`src/rtl/grid2048_pkg.sv`:
```
// Shared encodings and helpers for the 2048 game core.
package grid2048_pkg;

  localparam logic [1:0] DIR_LEFT  = 2'd0;
  localparam logic [1:0] DIR_RIGHT = 2'd1;
  localparam logic [1:0] DIR_UP    = 2'd2;
  localparam logic [1:0] DIR_DOWN  = 2'd3;

  localparam logic [15:0] SEED_DEFAULT = 16'hACE1;
  // Right-shifting Galois form of x^16 + x^14 + x^13 + x^11 + 1
  localparam logic [15:0] LFSR_TAPS    = 16'hB400;

  typedef enum logic [2:0] {
    S_INIT_CLR, S_INIT_SPAWN, S_IDLE, S_MOVE, S_SPAWN, S_CHECK, S_OVER
  } state_e;

  function automatic logic [15:0] lfsr_next(input logic [15:0] s);
    return (s >> 1) ^ (s[0] ? LFSR_TAPS : 16'h0000);
  endfunction

endpackage

```
`src/rtl/grid2048_line_merge.sv`:
```
// Combinational compact/merge of one line; element 0 is the destination edge.
module grid2048_line_merge import grid2048_pkg::*; #(
  parameter int N       = 4,
  parameter int EXP_W   = 4,
  parameter int SCORE_W = 16
) (
  input  logic [N-1:0][EXP_W-1:0] line_i,
  output logic [N-1:0][EXP_W-1:0] line_o,
  output logic [SCORE_W-1:0]      score_inc_o,
  output logic                    changed_o,
  output logic [EXP_W-1:0]        max_exp_o
);
  localparam int KW = $clog2(N + 1);
  localparam logic [EXP_W-1:0] MAXE = '1;

  // cmp/res carry one spare slot so the i+1 look-ahead never leaves the array
  logic [N:0][EXP_W-1:0] cmp, res;
  logic [KW-1:0]         k;
  logic                  skip;
  logic [EXP_W-1:0]      nexp;
  logic [SCORE_W:0]      acc, term;

  // Compact, then merge pairs from the edge outward; a merged tile is skipped
  always_comb begin
    cmp = '0; res = '0; k = '0; skip = 1'b0; nexp = '0;
    acc = '0; term = '0; max_exp_o = '0;
    for (int i = 0; i < N; i++) begin
      if (line_i[i] != '0) begin
        cmp[k] = line_i[i];
        k = k + 1'b1;
      end
    end
    k = '0;
    for (int i = 0; i < N; i++) begin
      if (skip) begin
        skip = 1'b0;
      end else if (cmp[i] != '0) begin
        if (cmp[i+1] == cmp[i] && cmp[i] != MAXE) begin
          nexp   = cmp[i] + 1'b1;
          res[k] = nexp;
          skip   = 1'b1;
          if (nexp > max_exp_o) max_exp_o = nexp;
          if (int'(nexp) >= SCORE_W) term = {1'b0, {SCORE_W{1'b1}}};
          else                       term = (SCORE_W+1)'(1) << nexp;
          acc = acc + term;
          if (acc[SCORE_W]) acc = {1'b0, {SCORE_W{1'b1}}};
        end else begin
          res[k] = cmp[i];
        end
        k = k + 1'b1;
      end
    end
    line_o      = res[N-1:0];
    score_inc_o = acc[SCORE_W-1:0];
    changed_o   = (res[N-1:0] != line_i);
  end

endmodule

```
`src/rtl/grid2048_engine.sv`:
```
// 2048 core: grid storage, move sequencing, tile spawn and game-over scan.
module grid2048_engine import grid2048_pkg::*; #(
  parameter int          N       = 4,
  parameter int          EXP_W   = 4,
  parameter int          SCORE_W = 16,
  parameter int          WIN_EXP = 11,
  parameter logic [15:0] SEED    = SEED_DEFAULT
) (
  input  logic                      clk,
  input  logic                      rst,
  input  logic                      move_valid,
  input  logic [1:0]                move_dir,
  output logic                      move_ready,
  input  logic [$clog2(N*N)-1:0]    rd_idx,
  output logic [EXP_W-1:0]          rd_exp,
  output logic [SCORE_W-1:0]        score,
  output logic                      moved,
  output logic                      won,
  output logic                      game_over
);
  localparam int NN = N * N;
  localparam int CW = $clog2(NN);
  localparam int LW = $clog2(N);

  state_e                      state_q, state_d;
  logic [NN-1:0][EXP_W-1:0]    grid_q, grid_d;
  logic [1:0]                  dir_q, dir_d;
  logic [LW-1:0]               line_q, line_d;
  logic                        chg_q, chg_d, moved_q, moved_d;
  logic                        won_q, won_d, over_q, over_d;
  logic                        alive_q, alive_d, spn_q, spn_d;
  logic [SCORE_W-1:0]          score_q, score_d;
  logic [CW-1:0]               scan_q, scan_d, chk_q, chk_d;
  logic [15:0]                 lfsr_q;

  logic [N-1:0][CW-1:0]        cidx;
  logic [N-1:0][EXP_W-1:0]     ln_in, ln_out;
  logic [SCORE_W-1:0]          ln_inc;
  logic                        ln_chg;
  logic [EXP_W-1:0]            ln_max;
  logic [SCORE_W:0]            sum;
  logic [CW-1:0]               scan_start, scan_nxt;
  logic [EXP_W-1:0]            spawn_val, cur_v;
  logic                        cur_alive, col_last, row_last;

  assign move_ready = (state_q == S_IDLE);
  assign rd_exp     = grid_q[rd_idx];
  assign score      = score_q;
  assign moved      = moved_q;
  assign won        = won_q;
  assign game_over  = over_q;

  assign scan_start = CW'(lfsr_q % NN);
  assign scan_nxt   = (int'(scan_q) == NN-1) ? '0 : scan_q + 1'b1;
  assign spawn_val  = (lfsr_q[3:0] == 4'd0) ? EXP_W'(2) : EXP_W'(1);

  // Gather the current line in order of motion (element 0 = destination edge)
  always_comb begin
    cidx = '0; ln_in = '0;
    for (int e = 0; e < N; e++) begin
      unique case (dir_q)
        DIR_LEFT:  cidx[e] = CW'(int'(line_q) * N + e);
        DIR_RIGHT: cidx[e] = CW'(int'(line_q) * N + (N-1-e));
        DIR_UP:    cidx[e] = CW'(e * N + int'(line_q));
        default:   cidx[e] = CW'((N-1-e) * N + int'(line_q));
      endcase
      ln_in[e] = grid_q[cidx[e]];
    end
  end

  grid2048_line_merge #(.N(N), .EXP_W(EXP_W), .SCORE_W(SCORE_W)) u_merge (
    .line_i(ln_in), .line_o(ln_out), .score_inc_o(ln_inc),
    .changed_o(ln_chg), .max_exp_o(ln_max)
  );

  // Liveness of the scanned cell: empty, or equal to right/lower neighbour
  always_comb begin
    cur_v     = grid_q[chk_q];
    col_last  = (int'(chk_q) % N) == N-1;
    row_last  = int'(chk_q) >= NN-N;
    cur_alive = (cur_v == '0)
             || (!col_last && cur_v == grid_q[CW'(int'(chk_q) + 1)])
             || (!row_last && cur_v == grid_q[CW'(int'(chk_q) + N)]);
  end

  // Next-state and datapath updates for every state
  always_comb begin
    state_d = state_q; grid_d = grid_q; dir_d = dir_q; line_d = line_q;
    chg_d = chg_q; score_d = score_q; moved_d = 1'b0; won_d = won_q;
    over_d = over_q; scan_d = scan_q; chk_d = chk_q; alive_d = alive_q;
    spn_d = spn_q; sum = '0;
    unique case (state_q)
      S_INIT_CLR: begin
        grid_d  = '0;
        scan_d  = scan_start;
        spn_d   = 1'b0;
        state_d = S_INIT_SPAWN;
      end
      S_INIT_SPAWN, S_SPAWN: begin
        if (grid_q[scan_q] == '0) begin
          grid_d[scan_q] = spawn_val;
          if (state_q == S_SPAWN) begin
            chk_d   = '0;
            alive_d = 1'b0;
            state_d = S_CHECK;
          end else if (spn_q) begin
            state_d = S_IDLE;
          end else begin
            spn_d  = 1'b1;
            scan_d = scan_start;
          end
        end else begin
          scan_d = scan_nxt;
        end
      end
      S_IDLE: begin
        if (move_valid) begin
          dir_d   = move_dir;
          line_d  = '0;
          chg_d   = 1'b0;
          state_d = S_MOVE;
        end
      end
      S_MOVE: begin
        for (int e = 0; e < N; e++) grid_d[cidx[e]] = ln_out[e];
        sum     = {1'b0, score_q} + {1'b0, ln_inc};
        score_d = sum[SCORE_W] ? '1 : sum[SCORE_W-1:0];
        if (int'(ln_max) >= WIN_EXP) won_d = 1'b1;
        chg_d = chg_q | ln_chg;
        if (int'(line_q) == N-1) begin
          if (chg_q | ln_chg) begin
            moved_d = 1'b1;
            scan_d  = scan_start;
            state_d = S_SPAWN;
          end else begin
            state_d = S_IDLE;
          end
        end else begin
          line_d = line_q + 1'b1;
        end
      end
      S_CHECK: begin
        alive_d = alive_q | cur_alive;
        chk_d   = chk_q + 1'b1;
        if (int'(chk_q) == NN-1) begin
          if (alive_q | cur_alive) begin
            state_d = S_IDLE;
          end else begin
            over_d  = 1'b1;
            state_d = S_OVER;
          end
        end
      end
      S_OVER: ;
      default: state_d = S_INIT_CLR;
    endcase
  end

  // FSM state register
  always_ff @(posedge clk) begin
    if (rst) state_q <= S_INIT_CLR;
    else     state_q <= state_d;
  end

  // Grid only changes while clearing, moving or spawning
  always_ff @(posedge clk) begin
    if (rst) grid_q <= '0;
    else if (state_q inside {S_INIT_CLR, S_INIT_SPAWN, S_MOVE, S_SPAWN})
      grid_q <= grid_d;
  end

  // Spawn LFSR free-runs every cycle out of reset
  always_ff @(posedge clk) begin
    if (rst) lfsr_q <= SEED;
    else     lfsr_q <= lfsr_next(lfsr_q);
  end

  // Control/status registers
  always_ff @(posedge clk) begin
    if (rst) begin
      dir_q <= DIR_LEFT; line_q <= '0; chg_q <= 1'b0; moved_q <= 1'b0;
      won_q <= 1'b0; over_q <= 1'b0; alive_q <= 1'b0; spn_q <= 1'b0;
      score_q <= '0; scan_q <= '0; chk_q <= '0;
    end else begin
      dir_q <= dir_d; line_q <= line_d; chg_q <= chg_d; moved_q <= moved_d;
      won_q <= won_d; over_q <= over_d; alive_q <= alive_d; spn_q <= spn_d;
      score_q <= score_d; scan_q <= scan_d; chk_q <= chk_d;
    end
  end

endmodule

```
`config.mk`:
```
export PLATFORM = ihp-sg13g2
export DESIGN_NAME = grid2048_engine
export DESIGN_NICKNAME = d
export VERILOG_FILES = /design/src/rtl/grid2048_pkg.sv /design/src/rtl/grid2048_line_merge.sv /design/src/rtl/grid2048_engine.sv
export SDC_FILE = /design/constraint.sdc
export NUM_CORES = 1
export LEC_CHECK = 0
export BUFFER_PORTS_ARGS = -buffer_cell sg13g2_buf_1
export CORE_MARGIN = 24
export CORE_UTILIZATION = 30
export CTS_CLUSTER_SIZE = 6
export DETAILED_ROUTE_END_ITERATION = 8
export PLACE_DENSITY = 0.48
export SYNTH_ARGS = -nofsm -noshare
export SYNTH_HDL_FRONTEND = slang
export SYNTH_SLANG_ARGS = --single-unit
export TNS_END_PERCENT = 1
```
`constraint.sdc`:
```
create_clock -name clk -period 6.1 [get_ports clk]
set_input_delay 0.305 -clock clk [delete_from_list [all_inputs] [get_ports clk]]
set_output_delay 0.305 -clock clk [all_outputs]
set_load 0.02 [all_outputs]
```
# == Yosys cells after proc, flatten, opt, wreduce, memory -nomap -nowiden ==
# Cells that the tools add are included.
# classes
n_addsub,23
n_mux,157
shift,4
reduce_logical,51
n_eq_ne,34
n_lt_le_gt_ge,32
bitwise,7
# ops
op,count
$bwmux W64,5
$mux W16,12
$mux W4,48
$pmux W64 S3,1
$bwmux W20,9
$mux W20,9
$bmux W4 S4,9
$mux W17,8
$demux W4 S4,5
$demux W4 S3,6
$shl A1 B4 Y17 const A,4
$mux W64,1
$pmux W4 S3,5
$add A17 B17 Y17,3
$mux W3,14
$reduce_bool A4 Y1,9
$lt A4 B5 Y1 const B,7
$add A4 B1 Y4 const B,8
$eq A4 B4 Y1,6
$ge A4 B1 Y1 const B,5
$pmux W3 S6,1
$add A16 B16 Y17,1
$logic_and A1 B1 Y1,17
$lt A3 B4 Y1 const B,4
45 further kinds,111
# totals
word_cells,337
register_bits,117
input_bits,9

# == Depth between registers and ports, before layout ==
# Gate-level depths: netlist (run 1).
# logic_depth
word_depth,39
ltp_mapped,42
ltp_nobuf,25

# == By module ==
# From an unflattened synthesis (run 1), not the netlist that was laid out.
# unflattened
cells_unflattened,2104
hier_area_um2,27334.9
# modules_own_cells
module,instances,area_each_um2,cells_per_inst
grid2048_engine,1,22164.4,1571
grid2048_line_merge,1,5170.5,533

# == Worst setup path before layout (run 1) ==
# OpenSTA, ideal clock, no wires.
# synth_path
kind,reg-to-reg
start,register line_q[0]
end,"register score_q[12], in the netlist score[12]"
t_arrival_ps,4321
n_path_buf,15
slack_ps,1641
setup_time_ps,138
stages_incl_launch_ff,41
path_cell_list,dfrbpq_1 -> buf_16 -> or2_1 -> buf_8 -> nand3_1 -> a21o_1 -> a221oi_1 -> buf_4 -> and3_1 -> buf_4 -> nand2_1 -> buf_4 -> xnor2_1 -> a221oi_1 -> buf_4 -> o21ai_1 -> a221oi_1 -> buf_4 -> [5 not listed] -> o21ai_1 -> buf_2 -> xnor2_1 -> or4_1 -> buf_2 -> a22oi_1 -> buf_2 -> nand4_1 -> nand3_1 -> a22oi_1 -> buf_4 -> o21ai_1 -> nand4_1 -> a21oi_2 -> buf_8 -> buf_16 -> o21ai_1 -> a221oi_1
# synth_via
elab_chain_cells,38
elab_cells_between_ends,101
# synth_lines
element,line_no,text
"start, declared",grid2048_engine.sv:28,"logic [LW-1:0] line_q, line_d;"
"start signal, assigned",grid2048_engine.sv:185,dir_q <= dir_d; line_q <= line_d; chg_q <= chg_d; moved_q <= moved_d;
"$add A4 B2 Y4, on equally long branches",n/a,
$pmux W4 S3,grid2048_engine.sv:61,unique case (dir_q)
$bmux W4 S4,grid2048_engine.sv:67,ln_in[e] = grid_q[cidx[e]];
$mux W4 (implied by the code),grid2048_engine.sv:67,
$reduce_bool A4 Y1,grid2048_line_merge.sv:28,if (line_i[i] != '0) begin
$mux W1,grid2048_line_merge.sv:28,
$add A1 B1 Y2 (tied with other cells),grid2048_line_merge.sv:30,k = k + 1'b1;
$mux W3 or $logic_and A1 B1 Y1 (tied branches),"grid2048_line_merge.sv:28, grid2048_line_merge.sv:29",
[22 not listed],n/a,
$mux W17,grid2048_line_merge.sv:35,if (skip) begin
$add A17 B17 Y17,grid2048_line_merge.sv:45,acc = acc + term;
$mux W16,grid2048_line_merge.sv:46,"if (acc[SCORE_W]) acc = {1'b0, {SCORE_W{1'b1}}};"
$mux W16,grid2048_line_merge.sv:38,if (cmp[i+1] == cmp[i] && cmp[i] != MAXE) begin
$mux W16,grid2048_line_merge.sv:37,end else if (cmp[i] != '0) begin
$mux W16 (*),grid2048_line_merge.sv:35,
$add A16 B16 Y17 (*),grid2048_engine.sv:126,"sum = {1'b0, score_q} + {1'b0, ln_inc};"
$mux W16 (*),grid2048_engine.sv:127,score_d = sum[SCORE_W] ? '1 : sum[SCORE_W-1:0];
"end signal, assigned",grid2048_engine.sv:187,score_q <= score_d; scan_q <= scan_d; chk_q <= chk_d;
"end, declared",grid2048_engine.sv:32,"logic [SCORE_W-1:0] score_q, score_d;"
# Mark *: on every way between the ends. The rest lies on a longest branch, timed or not. The select of a mux whose other input is x is not followed.
# A chain may end at the register's enable or synchronous reset.

# == Worst setup path in the final report (run 1) ==
# layout_path
start,register dir_q[1]
end,"register score_q[11], in the netlist score[11]"
# layout_via
elab_chain_cells,38
elab_cells_between_ends,98
# layout_lines
element,line_no,text
"start, declared",grid2048_engine.sv:27,"logic [1:0] dir_q, dir_d;"
"start signal, assigned",grid2048_engine.sv:185,
$eq A2 B2 Y1 (tied with other cells),grid2048_engine.sv:61,
$pmux W4 S3,grid2048_engine.sv:61,
$bmux W4 S4,grid2048_engine.sv:67,
$mux W4 (implied by the code),grid2048_engine.sv:67,
$reduce_bool A4 Y1,grid2048_line_merge.sv:28,
$mux W1,grid2048_line_merge.sv:28,
$add A1 B1 Y2 (tied with other cells),grid2048_line_merge.sv:30,
$mux W3 or $logic_and A1 B1 Y1 (tied branches),"grid2048_line_merge.sv:28, grid2048_line_merge.sv:29",
[22 not listed],n/a,
$mux W17,grid2048_line_merge.sv:35,
$add A17 B17 Y17,grid2048_line_merge.sv:45,
$mux W16,grid2048_line_merge.sv:46,
$mux W16,grid2048_line_merge.sv:38,
$mux W16,grid2048_line_merge.sv:37,
$mux W16 (*),grid2048_line_merge.sv:35,
$add A16 B16 Y17 (*),grid2048_engine.sv:126,
$mux W16 (*),grid2048_engine.sv:127,
# Marked as above.

==> impl_metrics.env, run 1 <==
export IMPL_status="finished with violations"
export IMPL_violations="max-fanout violations"
export IMPL_p_comb_share_pct=40.2
export IMPL_fin_util_pct=32.22
export IMPL_grt_max_degree=17
export IMPL_ioPinCount=33
export IMPL_tap_cells=0
export IMPL_drtIter0Drc=2149
export IMPL_hold_violations=0
export IMPL_p_leak_nw=4321
export IMPL_finalCritPeriodShare_pct=92.77
export IMPL_cts_buffers_inserted=49
export IMPL_worst_pin_slew_ns=0.7809
export IMPL_syn2layout_area_growth_pct=6.066
export IMPL_postCtsHoldBufs=0
export IMPL_clkSinkCount=117
export IMPL_fmax_mhz=176.7
export IMPL_viasPerCell=7.464
export IMPL_start_util_pct=30.38
export IMPL_wl_metal2_microns=43620
export IMPL_syn_cell_area_sq_um=30240
export IMPL_synth_simple_area_share_pct=28.17
export IMPL_core_sq_um=99540
export IMPL_yosysMostFrequentCell="nor2_1"
export IMPL_power_switching_mw=1.703
export IMPL_clkPwrFrac_pct=34.9
export IMPL_gp_congestion=0.5943
export IMPL_cts_root_buf="buf_16"
export IMPL_crit_slowest_cell="a21oi_1"
export IMPL_relSlewSlack_pct=68.86
export IMPL_path_class="flip-flop to flip-flop"
export IMPL_synth_mux_area_share_pct=10.76
export IMPL_swShare_pct=37.73
export IMPL_cap_viol_max_count=0
export IMPL_start_kind="flip-flop"
export IMPL_ir_worst_vdd_v=0.003315
export IMPL_die_h_microns=365.5
export IMPL_htree_levels=5
export IMPL_synth_comb_area_leader="simple AND/OR/NAND/NOR gates"
export IMPL_crit_required_ns=6.25
export IMPL_yosysUniqueCellTypes=41
export IMPL_synth_area_leaders="dfrbpq_1 (19%), o21ai_1 (7.3%), mux4_1 (6.6%)"
export IMPL_antenna_found_initial=0
export IMPL_cp_common_cell="buf_1"
export IMPL_synth_largest_area_cell="dfrbpq_1"
export IMPL_ys_flop_type="dfrbpq_1"
export IMPL_numPortBuffers=32
export IMPL_wl_metal4_microns=9479
export IMPL_dieArea_sq_um=133600
export IMPL_ys_seq_elements=117
export IMPL_drv_slew=0
export IMPL_synth_xor_area_share_pct=2.160
export IMPL_syn_mean_instance_area_sq_um=12.25
export IMPL_synth_compound_area_share_pct=25.07
export IMPL_synth_top_area_share_pct=18.96
export IMPL_path_max_fanout=8
export IMPL_dpl_hpwl_microns=84210
export IMPL_cts_tree="done"
export IMPL_first_pass_iters=5
export IMPL_ys_warn_count=1
export IMPL_post_route_min_period_ns=5.659
export IMPL_holdWs_ns=0.1762
export IMPL_metal3WireLength_microns=50360
export IMPL_setup_viol=0
export IMPL_seqPwrFrac_pct=24.8
export IMPL_p_int_mw=2.805
export IMPL_max_stage_delay_ns=0.28
export IMPL_synth_commonest_cells="nor2_1 (266), nand2_1 (249), buf_1 (247)"
export IMPL_final_nets=2613
export IMPL_fillers=6848
export IMPL_arrival_ns=5.81
export IMPL_grt_pass1_wl_microns=148200
export IMPL_p_total_mw=4.513
export IMPL_row_count=83
export IMPL_die_w_microns=365.5
export IMPL_drv_fanout=1
export IMPL_crit_path_end_kind="flip-flop"
export IMPL_path_clk_slew_ns=0.02
export IMPL_fin_skew_ns=0.03908
export IMPL_postRouteAntennaNets=0
export IMPL_grt_pass1_vias=18370
export IMPL_gr_total_overflow=0
export IMPL_clockBufferDepth=3
export IMPL_drc=0
export IMPL_finalWirelength_microns=104500
export IMPL_grt_util_all_layers_pct=9.953
export IMPL_drive_gt1_share_pct=4.899
export IMPL_hp_class="input port to flip-flop"
export IMPL_clock_latency_ns=0.32
export IMPL_post_drt_wl_per_cell_microns=39.99
export IMPL_ys_seq_area_share_pct=18.96
export IMPL_antennaDiodeCount=0
export IMPL_pwr_density_cell_nw_per_um2=140.7
export IMPL_synth_cells=2468
export IMPL_vias=19500
## critical path: cells and delay by family, from the launching register on
family / cells / cell delay, ns
xor gates and xnor gates: 1 / 0.20
AOI/OAI and AO/OA: 13 / 2.04
and+or+nand+nor: 10 / 1.60
buffers and inverters: 8 / 1.40
DFF: 1 / 0.23
## through the flow
| stage | worst slack, ns | cells | setup TNS [ns] | area, sq um |
|---|---|---|---|---|
| after floorplan | 1.641 | 2584 | 0 | 31080 |
| after global placement | 0.3101 | 2521 | 0 | 29450 |
| after detailed placement | 0.3141 | 2521 | 0 | 29450 |
| after CTS | 0.2751 | 2581 | 0 | 31730 |
| after global routing | -0.02722 | 2613 | -0.06036 | 32080 |
| final | 0.4412 | 2613 | 0 | 32080 |
## kinds of logic (layout without fill, tap and decap cells)
logic type                Yosys count  count (layout)
and+or+nand+nor                   987             987
AOI/OAI and AO/OA                 723             723
buffers and inverters             473             502
muxes                             122             122
DFF                               117             117
xor gates and xnor gates           45              45
other                               1             117
## final timing paths
| kind | startpoint | to | slack [ns] | depth (start not counted) |
|---|---|---|---|---|
| worst min-delay path | move_dir[1] | dir_q[1] | 0.18 | 3 |
| worst max register to register | dir_q[1] | score[11] | 0.44 | 32 |
| worst min register to register | lfsr_q[4] | lfsr_q[3] | 0.25 | 1 |
| worst max-delay path | dir_q[1] | score[11] | 0.44 | 32 |
## registers in the layout, summed over array words and instances (netlist names)
register / cells
score: 16
state_q: 3
chk_q: 4
chg_q: 1
grid_q: 64
scan_q: 4
spn_q: 1
dir_q: 2
lfsr_q: 16
won: 1
alive_q: 1
line_q: 2
game_over: 1
moved: 1
## power groups by stage
stage / clock, mW / sequential [mW] / combinational, mW
2_1_floorplan: 0 / 1.09 / 1.35
6_report: 1.58 / 1.12 / 1.82
5_1_grt: 1.64 / 1.12 / 1.93
3_5_place_dp: 0 / 1.13 / 1.70
3_3_place_gp: 0 / 1.13 / 1.70
4_1_cts: 1.59 / 1.12 / 1.70
## routing by layer
metal	part of all wire [%]	global-route usage, %
Metal5	1.0	0.2099
Metal3	48	17.40
Metal4	9.1	0.9317
Metal2	42	21.69
## cells in the final DEF (no fill, tap or decap), types with 8 or more instances in the layout
cell type | synthesis | routed
tiehi | 1 | 117
inv_1 | 82 | 93
xnor2_1 | 36 | 36
or2_1 | 24 | 24
and3_1 | 12 | 11
nor2b_1 | 57 | 54
nor4_1 | 39 | 37
buf_16 | 7 | 49
and2_1 | 76 | 76
mux4_1 | 52 | 52
nand3b_1 | 8 | 8
nand2b_1 | 43 | 42
xor2_1 | 9 | 9
buf_1 | 247 | 328
nor2_1 | 266 | 264
or3_1 | 16 | 16
o21ai_1 | 242 | 242
nand3_1 | 80 | 80
a221oi_1 | 105 | 105
nand2_1 | 249 | 247
nor2_2 | 10 | 12
buf_2 | 61 | 27
or4_1 | 16 | 16
dfrbpq_1 | 117 | 117
a21oi_1 | 188 | 187
nand4_1 | 26 | 26
nor3_1 | 42 | 41
mux2_1 | 69 | 69
a22oi_1 | 130 | 130
a21o_1 | 53 | 51
## area by class of cell
class / count / area, sq um / share of cell area [%]
clock buffers: 49 / 2223 / 6.930
tie cells: 117 / 849.1 / 2.647
flip-flops and latches: 117 / 5732 / 17.87
multi-input cells: 1877 / 20080 / 62.60
clock inverters: 11 / 59.88 / 0.1867
repair buffers: 357 / 2654 / 8.276
inverters: 85 / 479.0 / 1.493
## repair_timing
item                                    CTS  global route
gates resized for setup                   0            23
endpoints found under the setup margin    0            16
setup buffers                             0            32
Power figures use the tool's default switching activity.
==> inputs of run 2 (changes only) <==
- CORE_UTILIZATION: 30 -> 35
- PLACE_DENSITY: 0.48 -> 0.54
==> impl_metrics.env, run 2 (synthesized netlist as in run 1, its figures left out) <==
export IMPL_postCtsHoldBufs=0
export IMPL_max_stage_delay_ns=0.39
export IMPL_grt_pass1_vias=18360
export IMPL_ir_worst_vdd_v=0.004066
export IMPL_crit_slowest_cell="nand3_1"
export IMPL_finalWirelength_microns=99580
export IMPL_crit_path_end_kind="flip-flop"
export IMPL_setup_viol=0
export IMPL_crit_required_ns=6.26
export IMPL_hold_violations=0
export IMPL_use_metal3_pct=18.99
export IMPL_row_count=77
export IMPL_relSlewSlack_pct=74.23
export IMPL_violations="max-fanout violations"
export IMPL_reg2reg_slack_ns=0.32
export IMPL_arrival_ns=5.94
export IMPL_worstReg2RegEnd="score[4]"
export IMPL_dieArea_sq_um=116900
export IMPL_ioPinCount=33
export IMPL_cts_buffers_inserted=49
export IMPL_drv_slew=0
export IMPL_metal2_usage_pct=23.76
export IMPL_cap_viol_max_count=0
export IMPL_path_class="flip-flop to flip-flop"
export IMPL_clkSinkCount=117
export IMPL_grt_pass1_wl_microns=143500
export IMPL_core_sq_um=85500
export IMPL_ff2ff_path_depth=30
export IMPL_grt_metal4_usage_pct=0.8943
export IMPL_path_clk_slew_ns=0.02
export IMPL_fin_skew_ns=0.01453
export IMPL_tap_cells=0
export IMPL_gp_congestion=0.6119
export IMPL_die_w_microns=341.9
export IMPL_viasPerCell=7.473
export IMPL_timing_rr_start="dir_q[1]"
export IMPL_path_max_fanout=8
export IMPL_setup_worst_path_end="score[4]"
export IMPL_p_leak_nw=3450
export IMPL_post_drt_wl_per_cell_microns=37.99
export IMPL_first_pass_iters=5
export IMPL_gr_total_overflow=0
export IMPL_drc=0
export IMPL_worst_pin_slew_ns=0.6460
export IMPL_hp_class="input port to flip-flop"
export IMPL_pwr_density_cell_nw_per_um2=138.9
export IMPL_antenna_found_initial=0
export IMPL_fmax_mhz=173.0
export IMPL_grt_busiest_layer="Metal2"
export IMPL_clockBufferDepth=3
export IMPL_drtIter0Drc=1877
export IMPL_cts_root_buf="buf_16"
export IMPL_cts_tree="done"
export IMPL_antennaDiodeCount=0
export IMPL_status="finished with violations"
export IMPL_start_util_pct=35.37
export IMPL_start_kind="flip-flop"
export IMPL_placed_area_sq_um=29510
export IMPL_postRouteAntennaNets=0
export IMPL_finalCritPeriodShare_pct=94.77
export IMPL_drive_gt1_share_pct=4.235
export IMPL_htree_levels=5
export IMPL_fin_tns_setup_ns=0
export IMPL_largest_reg_flops=64
export IMPL_dpl_hpwl_microns=80250
export IMPL_post_route_min_period_ns=5.781
export IMPL_rsz0062_at_grt="no"
export IMPL_mostFrequentLayoutCells="buf_1 (345), nor2_1 (266), nand2_1 (248)"
export IMPL_die_h_microns=341.9
export IMPL_grt_max_degree=17
export IMPL_drv_fanout=1
export IMPL_vias=19590
export IMPL_largest_register="grid_q"
export IMPL_syn2layout_area_growth_pct=6.114
export IMPL_grt_util_all_layers_pct=10.84
export IMPL_final_nets=2621
export IMPL_numPortBuffers=32
export IMPL_clock_latency_ns=0.31
export IMPL_crit_start="dir_q[1]"
export IMPL_final_common_cell="buf_1"
export IMPL_final_cell_area_sq_um=32090
## run 2: cell count changes in the layout (fill, tap and decap cells not counted), moves of 2 or more
cell / previous run / this run
a21o_1: 51 / 53
a21o_2: 2 / 0
buf_1: 328 / 345
buf_2: 27 / 19
buf_4: 2 / 0
nor2_1: 264 / 266
nor2_2: 12 / 10
nor2b_1: 54 / 56
nor2b_2: 6 / 4
## run 2: layout make-up
cell class / count / area (sq um)
clock buffer: 49 / 2223
timing repair buffer: 365 / 2700
multi-input combinational: 1877 / 20050
clock inverter: 11 / 59.88
sequential: 117 / 5732
tie: 117 / 849.1
fill: 5714 / 53410
inverter: 85 / 479.0
## run 2: metrics by stage
| stage | util [%] | total power, mW | setup WS (ns) | instances | hold WS [ns] |
|---|---|---|---|---|---|
| after floorplan | - | 2.443 | 1.641 | 2584 | 0.2464 |
| after global placement | 34.51 | 2.797 | 0.3552 | 2529 | 0.2497 |
| after detailed placement | 34.51 | 2.797 | 0.1627 | 2529 | 0.2508 |
| after CTS | 37.18 | 4.389 | 0.1521 | 2589 | 0.2033 |
| after global routing | 37.53 | 4.637 | 0.02476 | 2621 | 0.2506 |
| final | 37.53 | 4.457 | 0.3189 | 2621 | 0.2293 |
## run 2: critical path, delay by kind of cell, from the launching register on
| family | cells | cell delay, ns |
|---|---|---|
| buf+inv | 5 | 0.96 |
| flops | 1 | 0.29 |
| xor+xnor | 1 | 0.31 |
| simple gates | 13 | 2.36 |
| compound gates | 11 | 1.73 |
## run 2: routing by layer
metal / wire, microns / up-vias
Metal1: - / 8972
Metal2: 41810 / 9289
Metal3: 47900 / 1241
Metal4: 8920 / 85
Metal5: 951 / -
## run 2: worst min path at each step
stage | startpoint | endpoint | depth (start not counted)
after detailed placement | lfsr_q[9] | lfsr_q[8] | 1
after global placement | lfsr_q[15] | lfsr_q[14] | 1
after global routing | rst | lfsr_q[8] | 2
after floorplan | lfsr_q[15] | lfsr_q[14] | 1
after CTS | rst | lfsr_q[8] | 2
final | rst | lfsr_q[8] | 2
## run 2: power by group
group,internal (mW),switching (mW),total (mW)
logic,0.542,1.21,1.75
registers,1.08,0.0359,1.12
clock network,1.17,0.414,1.58
total,2.79,1.66,4.46
## run 2: what timing repair did
item,4_1_cts,5_1_grt
setup endpoints to repair,0,16
endpoints found under the hold margin,0,0
setup buffers,0,32
resized for setup,0,12
==> inputs of run 3 (changes only) <==
- CORE_UTILIZATION: 35 -> 55
- PLACE_DENSITY: 0.54 -> 0.76
==> impl_metrics.env, run 3 (synthesized netlist as in run 1, its figures left out) <==
export IMPL_status="finished with violations"
export IMPL_violations="max-fanout violations"
export IMPL_largest_reg_flops=64
export IMPL_die_w_microns=282.5
export IMPL_htree_levels=5
export IMPL_start_util_pct=55.99
export IMPL_worst_path_stages=32
export IMPL_holdPathStages=3
export IMPL_grt_max_degree=17
export IMPL_mostFrequentLayoutCells="buf_1 (331), nor2_1 (266), nand2_1 (248)"
export IMPL_seqCellArea_sq_um=5732
export IMPL_hold_violations=0
export IMPL_cp_common_cell="a221oi_1"
export IMPL_antennaDiodeCount=0
export IMPL_grt_util_all_layers_pct=14.34
export IMPL_first_pass_iters=7
export IMPL_post_route_min_period_ns=5.753
export IMPL_dieArea_sq_um=79800
export IMPL_grt_pass1_vias=18370
export IMPL_cts_root_buf="buf_8"
export IMPL_drive_gt1_share_pct=4.334
export IMPL_largest_register="grid_q"
export IMPL_hp_class="input port to flip-flop"
export IMPL_row_count=61
export IMPL_pwr_density_cell_nw_per_um2=127.4
export IMPL_drc=0
export IMPL_holdWs_ns=0.1059
export IMPL_relSlewSlack_pct=74.11
export IMPL_start_kind="flip-flop"
export IMPL_viasPerCell=7.866
export IMPL_clkSinkCount=117
export IMPL_finalCritPeriodShare_pct=94.32
export IMPL_ir_worst_vdd_v=0.007410
export IMPL_cts_buffers_inserted=49
export IMPL_arrival_ns=6.00
export IMPL_clock_latency_ns=0.38
export IMPL_drtIter0Drc=2654
export IMPL_dp_cells=2502
export IMPL_drv_fanout=1
export IMPL_placed_area_sq_um=29300
export IMPL_path_class="flip-flop to flip-flop"
export IMPL_die_h_microns=282.5
export IMPL_cts_tree="done"
export IMPL_tap_cells=0
export IMPL_cp_top_family="compound AO/OA/AOI/OAI gates"
export IMPL_p_total_mw=3.986
export IMPL_crit_slowest_cell="or4_1"
export IMPL_clockBufferDepth=3
export IMPL_max_stage_delay_ns=0.29
export IMPL_syn2layout_area_growth_pct=3.432
export IMPL_ioPinCount=33
export IMPL_reg2reg_slack_ns=0.35
export IMPL_setup_viol=0
export IMPL_fmax_mhz=173.8
export IMPL_fillers=3091
export IMPL_path_max_fanout=8
export IMPL_finalWirelength_microns=91610
export IMPL_pre_cts_ws_ns=0.2234
export IMPL_crit_required_ns=6.34
export IMPL_postRouteAntennaNets=0
export IMPL_grt_pass1_wl_microns=133900
export IMPL_vias=20510
export IMPL_setup_slack_ns=0.3466
export IMPL_numPortBuffers=32
export IMPL_critical_path_buf_inv_count=7
export IMPL_crit_path_end_kind="flip-flop"
export IMPL_final_cells=2607
export IMPL_final_nets=2607
export IMPL_fin_skew_ns=0.01470
export IMPL_fin_util_pct=57.91
export IMPL_crit_start="dir_q[0]"
export IMPL_final_cell_area_sq_um=31280
export IMPL_ff2ff_path_depth=32
export IMPL_post_drt_wl_per_cell_microns=35.14
export IMPL_fin_tns_setup_ns=0
export IMPL_dpl_hpwl_microns=71890
export IMPL_core_sq_um=54010
export IMPL_drv_slew=0
export IMPL_timing_rr_start="dir_q[0]"
export IMPL_antenna_found_initial=0
export IMPL_setup_worst_path_end="score[4]"
export IMPL_worst_pin_slew_ns=0.6490
export IMPL_final_common_cell="buf_1"
export IMPL_gp_congestion=0.6723
export IMPL_gr_total_overflow=0
export IMPL_path_clk_slew_ns=0.03
export IMPL_p_leak_nw=1555
export IMPL_cap_viol_max_count=0
export IMPL_worstReg2RegEnd="score[4]"
export IMPL_multi_input_area_sq_um=20060
## run 3: cell types whose count changed in the layout (fill, tap and decap cells not counted)
cell and delta:
nand2b_1 -1, buf_2 -1, nor3_2 +1, buf_1 -14, buf_8 +32, nand2b_2 +1
buf_16 -33, buf_4 +2, nor3_1 -1
## run 3: metal layers
metal,vias up,global-route usage (%),wire [microns]
Metal3,2081,23.29,39670
Metal2,9207,31.48,34640
Metal4,284,2.960,14310
Metal5,-,0.6585,2980
Metal1,8934,-,-
## run 3: report_power, final
| group | switching, mW | internal, mW |
|---|---|---|
| sequential | 0.0345 | 1.08 |
| combinational | 1.19 | 0.544 |
| clock | 0.351 | 0.783 |
## run 3: worst min-delay path by stage
stage / start / to / slack, ns
2_1_floorplan: lfsr_q[15] / lfsr_q[14] / 0.25
3_3_place_gp: lfsr_q[15] / lfsr_q[14] / 0.25
3_5_place_dp: lfsr_q[9] / lfsr_q[8] / 0.25
4_1_cts: move_dir[0] / dir_q[0] / 0.09
5_1_grt: move_dir[0] / dir_q[0] / 0.08
6_report: move_dir[0] / dir_q[0] / 0.11
## run 3: worst min-delay path, delay by kind of cell
family                 cells  cell delay (ns)
AND/OR/NAND/NOR            1             0.04
buffers and inverters      1             0.05
AO/OA/AOI/OAI              1             0.05
## run 3: area by class of cell
class	instances	share of cell area [%]
sequential	117	18.32
inverter	85	1.531
clock buffer	49	4.809
multi-input combinational	1877	64.13
clock inverter	11	0.1914
timing repair buffer	351	8.295
tie	117	2.715
## run 3: timing repair
item                                    4_1_cts  5_1_grt
gates resized for setup                       0       15
endpoints found under the setup margin        0       16
hold buffers                                  0        0
setup buffers                                 0       45
